<file path="config.mk">
export PLATFORM = ihp-sg13g2
export DESIGN_NAME = crc_frame_ctrl_flat
export DESIGN_NICKNAME = d
export VERILOG_FILES = /design/src/rtl/crc_frame_ctrl_pkg.sv /design/src/rtl/crc_frame_ctrl_if.sv /design/src/rtl/crc_frame_buf.sv /design/src/rtl/crc_frame_ctrl.sv /design/src/flat_wrapper.sv
export SDC_FILE = /design/constraint.sdc
export NUM_CORES = 1
export LEC_CHECK = 0
export ABC_AREA = 1
export BUFFER_PORTS_ARGS = -buffer_cell sg13g2_buf_2
export CAP_MARGIN = 15
export CORE_UTILIZATION = 25
export CTS_CLUSTER_SIZE = 4
export DETAILED_ROUTE_END_ITERATION = 8
export GPL_ROUTABILITY_DRIVEN = 1
export MAX_ROUTING_LAYER = Metal4
export SKIP_LAST_GASP = 1
export SLEW_MARGIN = 20
export SYNTH_ARGS = -nofsm -noshare
export SYNTH_HDL_FRONTEND = slang
export SYNTH_SLANG_ARGS = --single-unit
</file>
<file path="constraint.sdc">
create_clock -name CLK -period 1.55 [get_ports CLK]
set_input_delay 0.31 -clock CLK [delete_from_list [all_inputs] [get_ports CLK]]
set_output_delay 0.31 -clock CLK [all_outputs]
set_load 0.005 [all_outputs]
</file>
<file path="src/rtl/crc_frame_ctrl_pkg.sv">
// Shared types and constants for the CRC frame controller and its frame buffer.
package crc_frame_ctrl_pkg;

  localparam int unsigned CRC_W  = 8;
  localparam int unsigned BYTE_W = 8;

  // Frame bits go to the engine LSB-first; the serial CRC arrives MSB-first.
  localparam bit DATA_LSB_FIRST = 1'b1;
  localparam bit CRC_MSB_FIRST  = 1'b1;

  typedef enum logic [2:0] {
    StIdle,
    StLoad,
    StSeed,
    StShift,
    StDrain,
    StDone
  } state_e;

  function automatic logic [CRC_W-1:0] crc_collect(input logic [CRC_W-1:0] acc,
                                                   input logic             b);
    if (CRC_MSB_FIRST) begin
      return {acc[CRC_W-2:0], b};
    end
    return {b, acc[CRC_W-1:1]};
  endfunction

endpackage

</file>
<file path="src/rtl/crc_frame_ctrl_if.sv">
// Byte-in, engine-side and result handshake signals of the CRC frame controller.
interface crc_frame_ctrl_if
  import crc_frame_ctrl_pkg::*;
#(
  parameter int unsigned DEPTH = 16
);
  localparam int unsigned LEN_W = $clog2(DEPTH) + 1;

  logic [BYTE_W-1:0] in_data;
  logic              in_valid;
  logic              in_last;
  logic              in_ready;

  logic              crc_rst_n;
  logic              crc_active;
  logic              crc_data;
  logic              crc_bit;
  logic              crc_valid;

  logic [CRC_W-1:0]  out_crc;
  logic [LEN_W-1:0]  out_len;
  logic              out_err;
  logic              out_valid;
  logic              out_ready;

  modport master (
    input  in_data, in_valid, in_last, crc_bit, crc_valid, out_ready,
    output in_ready, crc_rst_n, crc_active, crc_data, out_crc, out_len, out_err, out_valid
  );

  modport slave (
    output in_data, in_valid, in_last, crc_bit, crc_valid, out_ready,
    input  in_ready, crc_rst_n, crc_active, crc_data, out_crc, out_len, out_err, out_valid
  );

endinterface

</file>
<file path="src/rtl/crc_frame_buf.sv">
// DEPTH x 8 frame buffer: byte writes at wr_ptr, bit-serial reads via byte/bit counters.
module crc_frame_buf
  import crc_frame_ctrl_pkg::*;
#(
  parameter int unsigned DEPTH = 16
) (
  input  logic                       CLK,
  input  logic                       RST,
  input  logic                       clr,
  input  logic                       wr_en,
  input  logic [BYTE_W-1:0]          wr_data,
  input  logic                       rd_adv,
  output logic                       rd_data,
  output logic                       rd_done,
  output logic                       full,
  output logic [$clog2(DEPTH):0]     len
);
  localparam int unsigned AW    = $clog2(DEPTH);
  localparam int unsigned LEN_W = AW + 1;

  logic [BYTE_W-1:0] mem [DEPTH];
  logic [AW-1:0]     wr_ptr_q;
  logic [LEN_W-1:0]  len_q;
  logic [LEN_W-1:0]  rd_byte_q;
  logic [2:0]        rd_bit_q;
  logic [2:0]        bit_idx;

  always_ff @(posedge CLK) begin
    if (wr_en) begin
      mem[wr_ptr_q] <= wr_data;
    end
  end

  always_ff @(posedge CLK or negedge RST) begin
    if (!RST) begin
      wr_ptr_q  <= '0;
      len_q     <= '0;
      rd_byte_q <= '0;
      rd_bit_q  <= '0;
    end else if (clr) begin
      wr_ptr_q  <= '0;
      len_q     <= '0;
      rd_byte_q <= '0;
      rd_bit_q  <= '0;
    end else begin
      if (wr_en) begin
        wr_ptr_q <= wr_ptr_q + 1'b1;
        len_q    <= len_q + 1'b1;
      end
      if (rd_adv) begin
        rd_bit_q <= rd_bit_q + 1'b1;
        if (rd_bit_q == 3'd7) begin
          rd_byte_q <= rd_byte_q + 1'b1;
        end
      end
    end
  end

  assign bit_idx = DATA_LSB_FIRST ? rd_bit_q : (3'd7 - rd_bit_q);
  // Once rd_byte reaches len every bit has been issued; the wrapped index is never used.
  assign rd_data = mem[rd_byte_q[AW-1:0]][bit_idx];
  assign rd_done = (rd_byte_q == len_q);
  assign full    = (len_q == LEN_W'(DEPTH));
  assign len     = len_q;

endmodule

</file>
<file path="src/rtl/crc_frame_ctrl.sv">
// Frame controller: buffers a byte frame, seeds and feeds the serial CRC engine,
// collects the serial CRC and presents it with a valid/ready handshake.
module crc_frame_ctrl
  import crc_frame_ctrl_pkg::*;
#(
  parameter int unsigned DEPTH    = 16,
  parameter int unsigned DRAIN_TO = 12
) (
  input logic              CLK,
  input logic              RST,
  crc_frame_ctrl_if.master bus
);
  localparam int unsigned LEN_W = $clog2(DEPTH) + 1;
  localparam int unsigned TMO_W = $clog2(DRAIN_TO + 1);

  state_e           st_q, st_d;
  logic             wr_en, rd_adv, clr;
  logic             rd_data, rd_done, full;
  logic [LEN_W-1:0] len;
  logic             hs, done_err;

  logic             ovf_q, ovf_d;
  logic [2:0]       smp_q, smp_d;
  logic [TMO_W-1:0] tmo_q, tmo_d;
  logic [CRC_W-1:0] col_q, col_d;
  logic [LEN_W-1:0] out_len_q, out_len_d;
  logic             out_err_q, out_err_d;
  logic             out_valid_q;
  logic             crc_rst_n_q, crc_active_q, crc_data_q;

  crc_frame_buf #(
    .DEPTH (DEPTH)
  ) u_buf (
    .CLK     (CLK),
    .RST     (RST),
    .clr     (clr),
    .wr_en   (wr_en),
    .wr_data (bus.in_data),
    .rd_adv  (rd_adv),
    .rd_data (rd_data),
    .rd_done (rd_done),
    .full    (full),
    .len     (len)
  );

  assign bus.in_ready = (st_q == StLoad);
  assign hs           = bus.in_valid & bus.in_ready;

  always_comb begin
    st_d      = st_q;
    wr_en     = 1'b0;
    rd_adv    = 1'b0;
    clr       = 1'b0;
    done_err  = 1'b0;
    ovf_d     = ovf_q;
    smp_d     = smp_q;
    tmo_d     = '0;
    col_d     = col_q;
    out_len_d = out_len_q;
    out_err_d = out_err_q;

    unique case (st_q)
      StIdle: st_d = StLoad;
      StLoad: begin
        if (hs) begin
          if (full) begin
            ovf_d = 1'b1;
          end else begin
            wr_en = 1'b1;
          end
          if (bus.in_last) begin
            // An overflowed frame is never sent to the engine.
            if (full || ovf_q) begin
              st_d     = StDone;
              done_err = 1'b1;
            end else begin
              st_d = StSeed;
            end
          end
        end
      end
      StSeed: begin
        rd_adv = 1'b1;
        st_d   = StShift;
      end
      StShift: begin
        if (rd_done) begin
          st_d = StDrain;
        end else begin
          rd_adv = 1'b1;
        end
      end
      StDrain: begin
        tmo_d = tmo_q + 1'b1;
        if (bus.crc_valid) begin
          col_d = crc_collect(col_q, bus.crc_bit);
          smp_d = smp_q + 1'b1;
        end
        if (bus.crc_valid && (smp_q == 3'd7)) begin
          st_d = StDone;
        end else if (tmo_q == TMO_W'(DRAIN_TO - 1)) begin
          st_d     = StDone;
          done_err = 1'b1;
        end
      end
      StDone: begin
        if (bus.out_ready) begin
          st_d      = StIdle;
          clr       = 1'b1;
          ovf_d     = 1'b0;
          smp_d     = '0;
          col_d     = '0;
          out_len_d = '0;
          out_err_d = 1'b0;
        end
      end
      default: st_d = StIdle;
    endcase

    if ((st_q != StDone) && (st_d == StDone)) begin
      out_len_d = len;
      out_err_d = done_err;
    end
  end

  always_ff @(posedge CLK or negedge RST) begin
    if (!RST) begin
      st_q         <= StIdle;
      ovf_q        <= 1'b0;
      smp_q        <= '0;
      tmo_q        <= '0;
      col_q        <= '0;
      out_len_q    <= '0;
      out_err_q    <= 1'b0;
      out_valid_q  <= 1'b0;
      crc_rst_n_q  <= 1'b1;
      crc_active_q <= 1'b0;
      crc_data_q   <= 1'b0;
    end else begin
      st_q         <= st_d;
      ovf_q        <= ovf_d;
      smp_q        <= smp_d;
      tmo_q        <= tmo_d;
      col_q        <= col_d;
      out_len_q    <= out_len_d;
      out_err_q    <= out_err_d;
      out_valid_q  <= (st_d == StDone);
      crc_rst_n_q  <= (st_d != StSeed);
      crc_active_q <= (st_d == StShift);
      // rd_adv is high exactly on the edges that enter or stay in SHIFT.
      crc_data_q   <= rd_adv & rd_data;
    end
  end

  assign bus.crc_rst_n  = crc_rst_n_q;
  assign bus.crc_active = crc_active_q;
  assign bus.crc_data   = crc_data_q;
  assign bus.out_crc    = col_q;
  assign bus.out_len    = out_len_q;
  assign bus.out_err    = out_err_q;
  assign bus.out_valid  = out_valid_q;

endmodule

</file>
<file path="src/flat_wrapper.sv">
// flat-port wrapper written by rule: the top's interface ports become plain ports
module crc_frame_ctrl_flat import crc_frame_ctrl_pkg::*;
#(
  parameter int unsigned DEPTH    = 16,
  parameter int unsigned DRAIN_TO = 12
)
  (CLK, RST, bus_in_data, bus_in_valid, bus_in_last, bus_crc_bit, bus_crc_valid, bus_out_ready, bus_in_ready, bus_crc_rst_n, bus_crc_active, bus_crc_data, bus_out_crc, bus_out_len, bus_out_err, bus_out_valid);
  crc_frame_ctrl_if #(.DEPTH(DEPTH)) bus_i ();
  input logic CLK;
  input logic RST;
  input wire logic [$bits(bus_i.in_data)-1:0] bus_in_data;
  input wire logic [$bits(bus_i.in_valid)-1:0] bus_in_valid;
  input wire logic [$bits(bus_i.in_last)-1:0] bus_in_last;
  input wire logic [$bits(bus_i.crc_bit)-1:0] bus_crc_bit;
  input wire logic [$bits(bus_i.crc_valid)-1:0] bus_crc_valid;
  input wire logic [$bits(bus_i.out_ready)-1:0] bus_out_ready;
  output wire logic [$bits(bus_i.in_ready)-1:0] bus_in_ready;
  output wire logic [$bits(bus_i.crc_rst_n)-1:0] bus_crc_rst_n;
  output wire logic [$bits(bus_i.crc_active)-1:0] bus_crc_active;
  output wire logic [$bits(bus_i.crc_data)-1:0] bus_crc_data;
  output wire logic [$bits(bus_i.out_crc)-1:0] bus_out_crc;
  output wire logic [$bits(bus_i.out_len)-1:0] bus_out_len;
  output wire logic [$bits(bus_i.out_err)-1:0] bus_out_err;
  output wire logic [$bits(bus_i.out_valid)-1:0] bus_out_valid;
  assign bus_i.in_data = bus_in_data;
  assign bus_i.in_valid = bus_in_valid;
  assign bus_i.in_last = bus_in_last;
  assign bus_i.crc_bit = bus_crc_bit;
  assign bus_i.crc_valid = bus_crc_valid;
  assign bus_i.out_ready = bus_out_ready;
  assign bus_in_ready = bus_i.in_ready;
  assign bus_crc_rst_n = bus_i.crc_rst_n;
  assign bus_crc_active = bus_i.crc_active;
  assign bus_crc_data = bus_i.crc_data;
  assign bus_out_crc = bus_i.out_crc;
  assign bus_out_len = bus_i.out_len;
  assign bus_out_err = bus_i.out_err;
  assign bus_out_valid = bus_i.out_valid;
  crc_frame_ctrl #(.DEPTH(DEPTH), .DRAIN_TO(DRAIN_TO)) u_core (.CLK(CLK), .RST(RST), .bus(bus_i));
endmodule
</file>
==> out/metrics.csv, run 1 <==
metric,value,unit
status,"complete, but fails checks",
violations,fanout limit,
syn_area,15800,sq um
ys_seq_elements,174,
worst_setup_path_start_kind,register,
taps,0,
p_comb_frac,0.210,
yosysWarnings,1,
nets,1296,
cts_max_level,5,
io_pins,34,
gr-total-overflow,0,
drv_fanout,1,
dieArea,81800,sq um
slew_violations,0,
antenna_found_initial,0,
drive_gt1_frac,0.107,
cpPeakStageDelay,0.21,ns
start_util,0.252,
cp_cell_sequence,buf_8 -> buf_8 -> buf_2 -> o21ai_1 -> o21ai_1 -> nand2_1 -> nand2_1 -> nor2b_1 -> nor2_1 -> nand2_1 -> nand2_1 -> nor2_1,
synth_cells,1017,
synth_flop_cell,dfrbpq_1,
worst_pin_slew,0.317,ns
worstReg2RegStart,u_core.u_buf.rd_byte_q[2]$_DFFE_PN0P_,
finalSetupTns,0,ns
drc,0,
switching_share,0.243,
cp_data_required_time,1.80,ns
crit_path_end_kind,register,
die_y,286,microns
fin_crit,1.38,ns
yosysUniqueCellTypes,27,
cp_slowest_cell,dfrbpq_1,
clk_pin_slew,0.03,ns
cts_buffers,49,
area_growth,18.8,%
grt_max_degree,17,
synth_common_cells,"nand2_1, dfrbpq_1, o21ai_1",
maxSlewHeadroom,0.873,
maxCapViolations,0,
setup_violations,0,
hold_viol_final,0,
die_x,286,microns
cp_data_arrival_time,1.64,ns
ys_seq_area_frac,0.541,
antenna_left,0,
grt_pass1_wl,46800,microns
setup.worst_path.start,u_core.u_buf.rd_byte_q[2]$_DFFE_PN0P_,
via_count,7171,
reg2regPathDepth,12,
wl_per_cell,22.8,microns
first_pass_iters,4,
hp-class,input pin to register,
dp_hpwl,22300,microns
cts_num_sinks,174,
cts-root-buf,buf_8,
power.clock.fraction,0.260,
grt_use_total,0.0663,
portBuffers,33,
postCtsHoldBufs,0,
rsz0062_at_grt,no,
seqPwrFrac,0.530,
place_congestion,0.538,
syn_area_per_cell,15.5,sq um
p_int,13.3,mW
hold_depth,3,
yosysMostFrequentCell,nand2_1,
path_max_fanout,8,
antenna_cells,0,
period_share,0.891,
tritoncts,done,
clk_latency,0.38,ns
min-delay-start,bus_crc_bit,
cp_common_cell,nand2_1,
drt-total-wl,29400,microns
yosys-top-cells-area,"dfrbpq_1, nand2_1, o21ai_1",
p_leak,2830,nW
viasPerCell,5.55,
switchingPower,4.28,mW
initialDrtViolationCount,258,
worst-setup-path-type,register to register,
ir_drop,31.0,mV
total_power,17.6,mW
clk_path_buf_depth,3,
core_area,62500,sq um
row_count,66,
fmax,0.724,GHz
netlist.area_leader.share,0.541,
grt_pass1_vias,7313,
finalClockSkew,0.0123,ns
p_per_area,940,nW/um^2
yosysTopAreaCell,dfrbpq_1,
-- logic make-up (layout without fill, tap and decap cells) --
family                 Yosys count  in the layout  share of synthesized area
XOR/XNOR                         4              4                    0.00368
AND/OR/NAND/NOR                499            499                      0.256
AO/OA/AOI/OAI                  196            196                      0.113
multiplexers                     2              2                    0.00230
buffers and inverters          141            290                     0.0837
other                            1            128                   0.000460
flip-flops                     174            174                      0.541
-- critical path: cells and delay by family (launching register included) --
family                 cells  cell delay (ns)
AO/OA/AOI/OAI              2             0.23
flip-flops                 1             0.21
AND/OR/NAND/NOR            7             0.50
buffers and inverters      3             0.32
-- layout by cell type, fill, tap and decap left out, types with 8 or more instances in the layout --
master / netlist / final
nand2_1: 250 / 250
dfrbpq_1: 174 / 173
o21ai_1: 156 / 156
tiehi: 1 / 128
buf_1: 17 / 87
nand3_1: 86 / 86
inv_1: 68 / 81
nor2_1: 58 / 58
nand2b_1: 51 / 51
buf_2: 18 / 51
a21oi_1: 39 / 39
buf_8: 17 / 39
nor3_1: 18 / 18
buf_16: 0 / 16
nor2b_1: 12 / 12
nand2_2: 8 / 8
buf_4: 14 / 8
-- flip-flops by register name (all words and copies together) (netlist names), 4 cells and up --
| signal | cells |
|---|---|
| u_core.tmo_q | 4 |
| u_core.u_buf.mem | 128 |
| u_core.u_buf.wr_ptr_q | 4 |
| u_core.bus.out_crc | 8 |
| u_core.bus.out_len | 5 |
| u_core.u_buf.rd_byte_q | 5 |
| u_core.u_buf.len | 5 |
-- path summary, 6_finish.rpt --
| path | to | slack (ns) |
|---|---|---|
| min reg2reg | u_core.u_buf.mem[14][6]$_DFFE_PP_ | 0.28 |
| max in group asynchronous | u_core.smp_q[2]$_DFFE_PN0P_ | 0.98 |
| min in group asynchronous | u_core.bus.out_len[4]$_DFFE_PN0P_ | 0.15 |
| max | u_core.bus.crc_data$_DFF_PN0_ | 0.17 |
| min | u_core.bus.out_crc[0]$_DFFE_PN0P_ | 0.1 |
| max reg2reg | u_core.bus.crc_data$_DFF_PN0_ | 0.17 |
-- timing repair --
| action | 4_1_cts | 5_1_grt |
|---|---|---|
| setup buffers | 0 | 1 |
| endpoints found under the hold margin | 0 | 0 |
| gates resized for setup | 0 | 3 |
| setup endpoints to repair | 0 | 31 |
-- power groups by stage --
stage                     logic (mW)  clock network [mW]  registers (mW)
final                           3.69                4.58            9.34
after global routing            4.19                4.83            9.48
after CTS                       3.70                4.63            9.35
after detailed placement        3.66                   0            9.40
after global placement          3.58                   0            9.36
after floorplan                 2.75                   0            9.16
-- through the flow --
stage	setup slack, ns	util	instances	instance area, sq um	hold slack [ns]
floorplan	0.291	-	1144	16700	0.245
global placement	0.0579	0.274	1229	17100	0.257
detailed placement	0.0480	0.274	1229	17100	0.269
CTS	0.0870	0.299	1292	18700	0.0813
global route	0.00287	0.300	1293	18700	0.0664
finish	0.168	0.300	1293	18700	0.0988
-- layer usage --
metal / up-vias / wire, microns / global-route usage
Metal1: 3841 / - / -
Metal2: 3207 / 15500 / 0.116
Metal3: 123 / 13200 / 0.0789
Metal4: 0 / 767 / 0.00105
Metal5: - / 0 / -
-- cell type report --
cell class                      instances  area (sq um)
Fill cell                            4166         43800
Tie cell                              128           929
Sequential cell                       174          8530
Clock inverter                         14          76.2
Multi-Input combinational cell        701          5910
Inverter                               75           430
Clock buffer                           49          1500
Timing Repair Buffer                  152          1350
No activity file was read; power rests on OpenSTA's default activity.
==> inputs of run 2 (changes only) <==
--- a/config.mk
+++ b/config.mk
@@ -12,7 +12,6 @@
 export CTS_CLUSTER_SIZE = 4
 export DETAILED_ROUTE_END_ITERATION = 8
 export GPL_ROUTABILITY_DRIVEN = 1
-export MAX_ROUTING_LAYER = Metal4
 export SKIP_LAST_GASP = 1
 export SLEW_MARGIN = 20
 export SYNTH_ARGS = -nofsm -noshare
==> run 2 against run 1 <==
Against the previous run: the run still ends with fanout limit unresolved; worst hold slack improved by 0.0061 ns; worst setup slack got worse by 0.023 ns; die area is the same; power barely moved; combinational power about the same; final area unchanged; routed wire length about the same; maximum frequency down 1.6%; largest power group unchanged.
==> out/metrics.csv, run 2 (synthesis results as in run 1) <==
metric,value,unit,change
cts_num_sinks,174,,unchanged
fin_crit,1.40,ns,was 1.38 ns
cpPeakStageDelay,0.21,ns,about the same
drt-total-wl,29400,microns,about the same
finalClockSkew,0.00440,ns,was 0.0123 ns
area_growth,18.8,%,unchanged
hold_end,u_core.bus.out_crc[0]$_DFFE_PN0P_,,unchanged
worst-setup-path-type,register to register,,unchanged
wl_metal2,15400,microns,was 15500 microns
min-delay-start,bus_crc_bit,,unchanged
start_util,0.252,,unchanged
postCtsHoldBufs,0,,unchanged
cp_cell_sequence,buf_8 -> buf_8 -> buf_2 -> o21ai_1 -> o21ai_1 -> nand2_1 -> nand2_1 -> nor2b_1 -> nor2_1 -> nand2_1 -> nand2_1 -> nor2_1,,unchanged
final_cell_mix,"nand2_1, dfrbpq_1, o21ai_1, tiehi, buf_1",,unchanged
portBuffers,33,,unchanged
seqPwrFrac,0.530,,about the same
via_count,7170,,was 7171
clk_pin_slew,0.03,ns,about the same
total_power,17.6,mW,about the same
dieArea,81800,sq um,unchanged
cts_max_level,5,,unchanged
switchingPower,4.28,mW,about the same
regToRegSetupSlack,0.15,ns,was 0.17 ns
clk_path_buf_depth,3,,unchanged
initialDrtViolationCount,263,,was 258
gr-total-overflow,0,,unchanged
hold_viol_final,0,,unchanged
route.metal3.wl,13300,microns,was 13200 microns
drive_gt1_frac,0.107,,unchanged
place_congestion,0.439,,was 0.538
cp_data_arrival_time,1.65,ns,was 1.64 ns
power.clock.fraction,0.260,,about the same
core_area,62500,sq um,unchanged
antenna_cells,0,,unchanged
io_pins,34,,unchanged
status,"complete, but fails checks",,unchanged
slew_violations,0,,unchanged
rsz0062_at_grt,no,,unchanged
top_usage_layer,Metal2,,unchanged
fin_cells,1293,,unchanged
period_share,0.906,,was 0.891
ir_drop,31.1,mV,was 31.0 mV
reg2regPathDepth,12,,unchanged
multiInputGateArea,5910,sq um,unchanged
cp_data_required_time,1.80,ns,about the same
cts_buffers,49,,unchanged
worst_pin_slew,0.321,ns,was 0.317 ns
metal4_wirelength,722,microns,was 767 microns
tritoncts,done,,unchanged
largest_reg_flops,128,,unchanged
nets,1296,,unchanged
die_x,286,microns,unchanged
dp_cells,1229,,unchanged
first_pass_iters,4,,unchanged
clk_latency,0.37,ns,was 0.38 ns
finalSetupTns,0,ns,unchanged
maxSlewHeadroom,0.872,,was 0.873
grt_use_total,0.0481,,was 0.0663
grt_pass1_wl,46700,microns,was 46800 microns
path_max_fanout,8,,unchanged
rr_endpoint,u_core.bus.crc_data$_DFF_PN0_,,unchanged
grt_pass1_vias,7240,,was 7313
top_register,u_core.u_buf.mem,,unchanged
worst_setup_path_start_kind,register,,unchanged
antenna_found_initial,0,,unchanged
die_y,286,microns,unchanged
antenna_left,0,,unchanged
hold_depth,3,,unchanged
fmax,0.712,GHz,was 0.724 GHz
whs,0.105,ns,was 0.0988 ns
wl_per_cell,22.8,microns,about the same
maxCapViolations,0,,unchanged
taps,0,,unchanged
layout_commonest_cell,nand2_1,,unchanged
cp_num_buf_inv,3,,unchanged
fillCellCount,4166,,unchanged
p_int,13.3,mW,about the same
dp_hpwl,22300,microns,unchanged
drv_fanout,1,,unchanged
cp_common_cell,nand2_1,,unchanged
worstReg2RegStart,u_core.u_buf.rd_byte_q[2]$_DFFE_PN0P_,,unchanged
switching_share,0.243,,about the same
viasPerCell,5.55,,about the same
setup_violations,0,,unchanged
hp-class,input pin to register,,unchanged
ff_latch_area,8530,sq um,unchanged
p_leak,2830,nW,unchanged
cts-root-buf,buf_8,,unchanged
row_count,66,,unchanged
p_comb_frac,0.210,,about the same
drc,0,,unchanged
violations,fanout limit,,unchanged
cp_slowest_cell,dfrbpq_1,,unchanged
grt_max_degree,17,,unchanged
crit_path_end_kind,register,,unchanged
grtUsagemetal3,0.0796,,was 0.0789
crit_family,simple AND/OR/NAND/NOR gates,,unchanged
use_metal2,0.115,,was 0.116
metal4_usage,0.00105,,unchanged
p_per_area,940,nW/um^2,about the same
==> run 2: power by group through the flow <==
stage / Sequential [mW] / Clock (mW) / Combinational, mW
4_1_cts: 9.35 / 4.63 / 3.70
3_3_place_gp: 9.36 / 0 / 3.58
6_report: 9.34 / 4.57 / 3.70
3_5_place_dp: 9.40 / 0 / 3.66
5_1_grt: 9.48 / 4.83 / 4.19
2_1_floorplan: 9.16 / 0 / 2.75
==> run 2: worst max-delay path by stage <==
stage | endpoint | slack [ns] | startpoint | cells past startpoint
final | u_core.bus.crc_data$_DFF_PN0_ | 0.15 | u_core.u_buf.rd_byte_q[2]$_DFFE_PN0P_ | 12
after global placement | u_core.u_buf.mem[15][7]$_DFFE_PP_ | 0.06 | bus_in_valid | 10
after global routing | u_core.u_buf.mem[8][5]$_DFFE_PP_ | 0.04 | u_core.st_q[2]$_DFF_PN0_ | 8
after detailed placement | u_core.u_buf.mem[15][7]$_DFFE_PP_ | 0.05 | bus_in_valid | 10
after CTS | u_core.bus.crc_data$_DFF_PN0_ | 0.09 | u_core.u_buf.rd_byte_q[2]$_DFFE_PN0P_ | 13
after floorplan | u_core.u_buf.mem[0][5]$_DFFE_PP_ | 0.29 | bus_in_valid | 10
==> run 2: layout make-up <==
class,instances,share of cell area
timing repair buffer,152,0.0722
clock inverter,14,0.00407
multi-input combinational,701,0.316
sequential,174,0.455
clock buffer,49,0.0803
tie,128,0.0496
inverter,75,0.0230
==> run 2: repair_timing <==
item,4_1_cts,5_1_grt
setup endpoints to repair,0,23
setup buffers,0,1
gates resized for setup,0,3
==> run 2: metrics by stage <==
stage	utilization	setup WS [ns]	area [sq um]
after global placement	0.274	0.0579	17100
after detailed placement	0.274	0.0480	17100
final	0.300	0.145	18700
after floorplan	-	0.291	16700
after global routing	0.300	0.0382	18700
after CTS	0.299	0.0870	18700
==> run 2: metal layers <==
layer | vias to the layer above | part of all wire
Metal1 | 3838 | -
Metal2 | 3223 | 0.52
Metal3 | 109 | 0.45
Metal4 | 0 | 0.025
Metal5 | - | 0
==> run 2: worst reg2reg max path, stage by stage, from the launching register on <==
cell      delay [ns]
dfrbpq_1        0.21
buf_8           0.11
buf_8           0.09
buf_2           0.12
o21ai_1         0.07
o21ai_1         0.16
nand2_1         0.12
nand2_1         0.05
nor2b_1         0.12
nor2_1          0.06
nand2_1         0.08
nand2_1         0.06
nor2_1          0.05
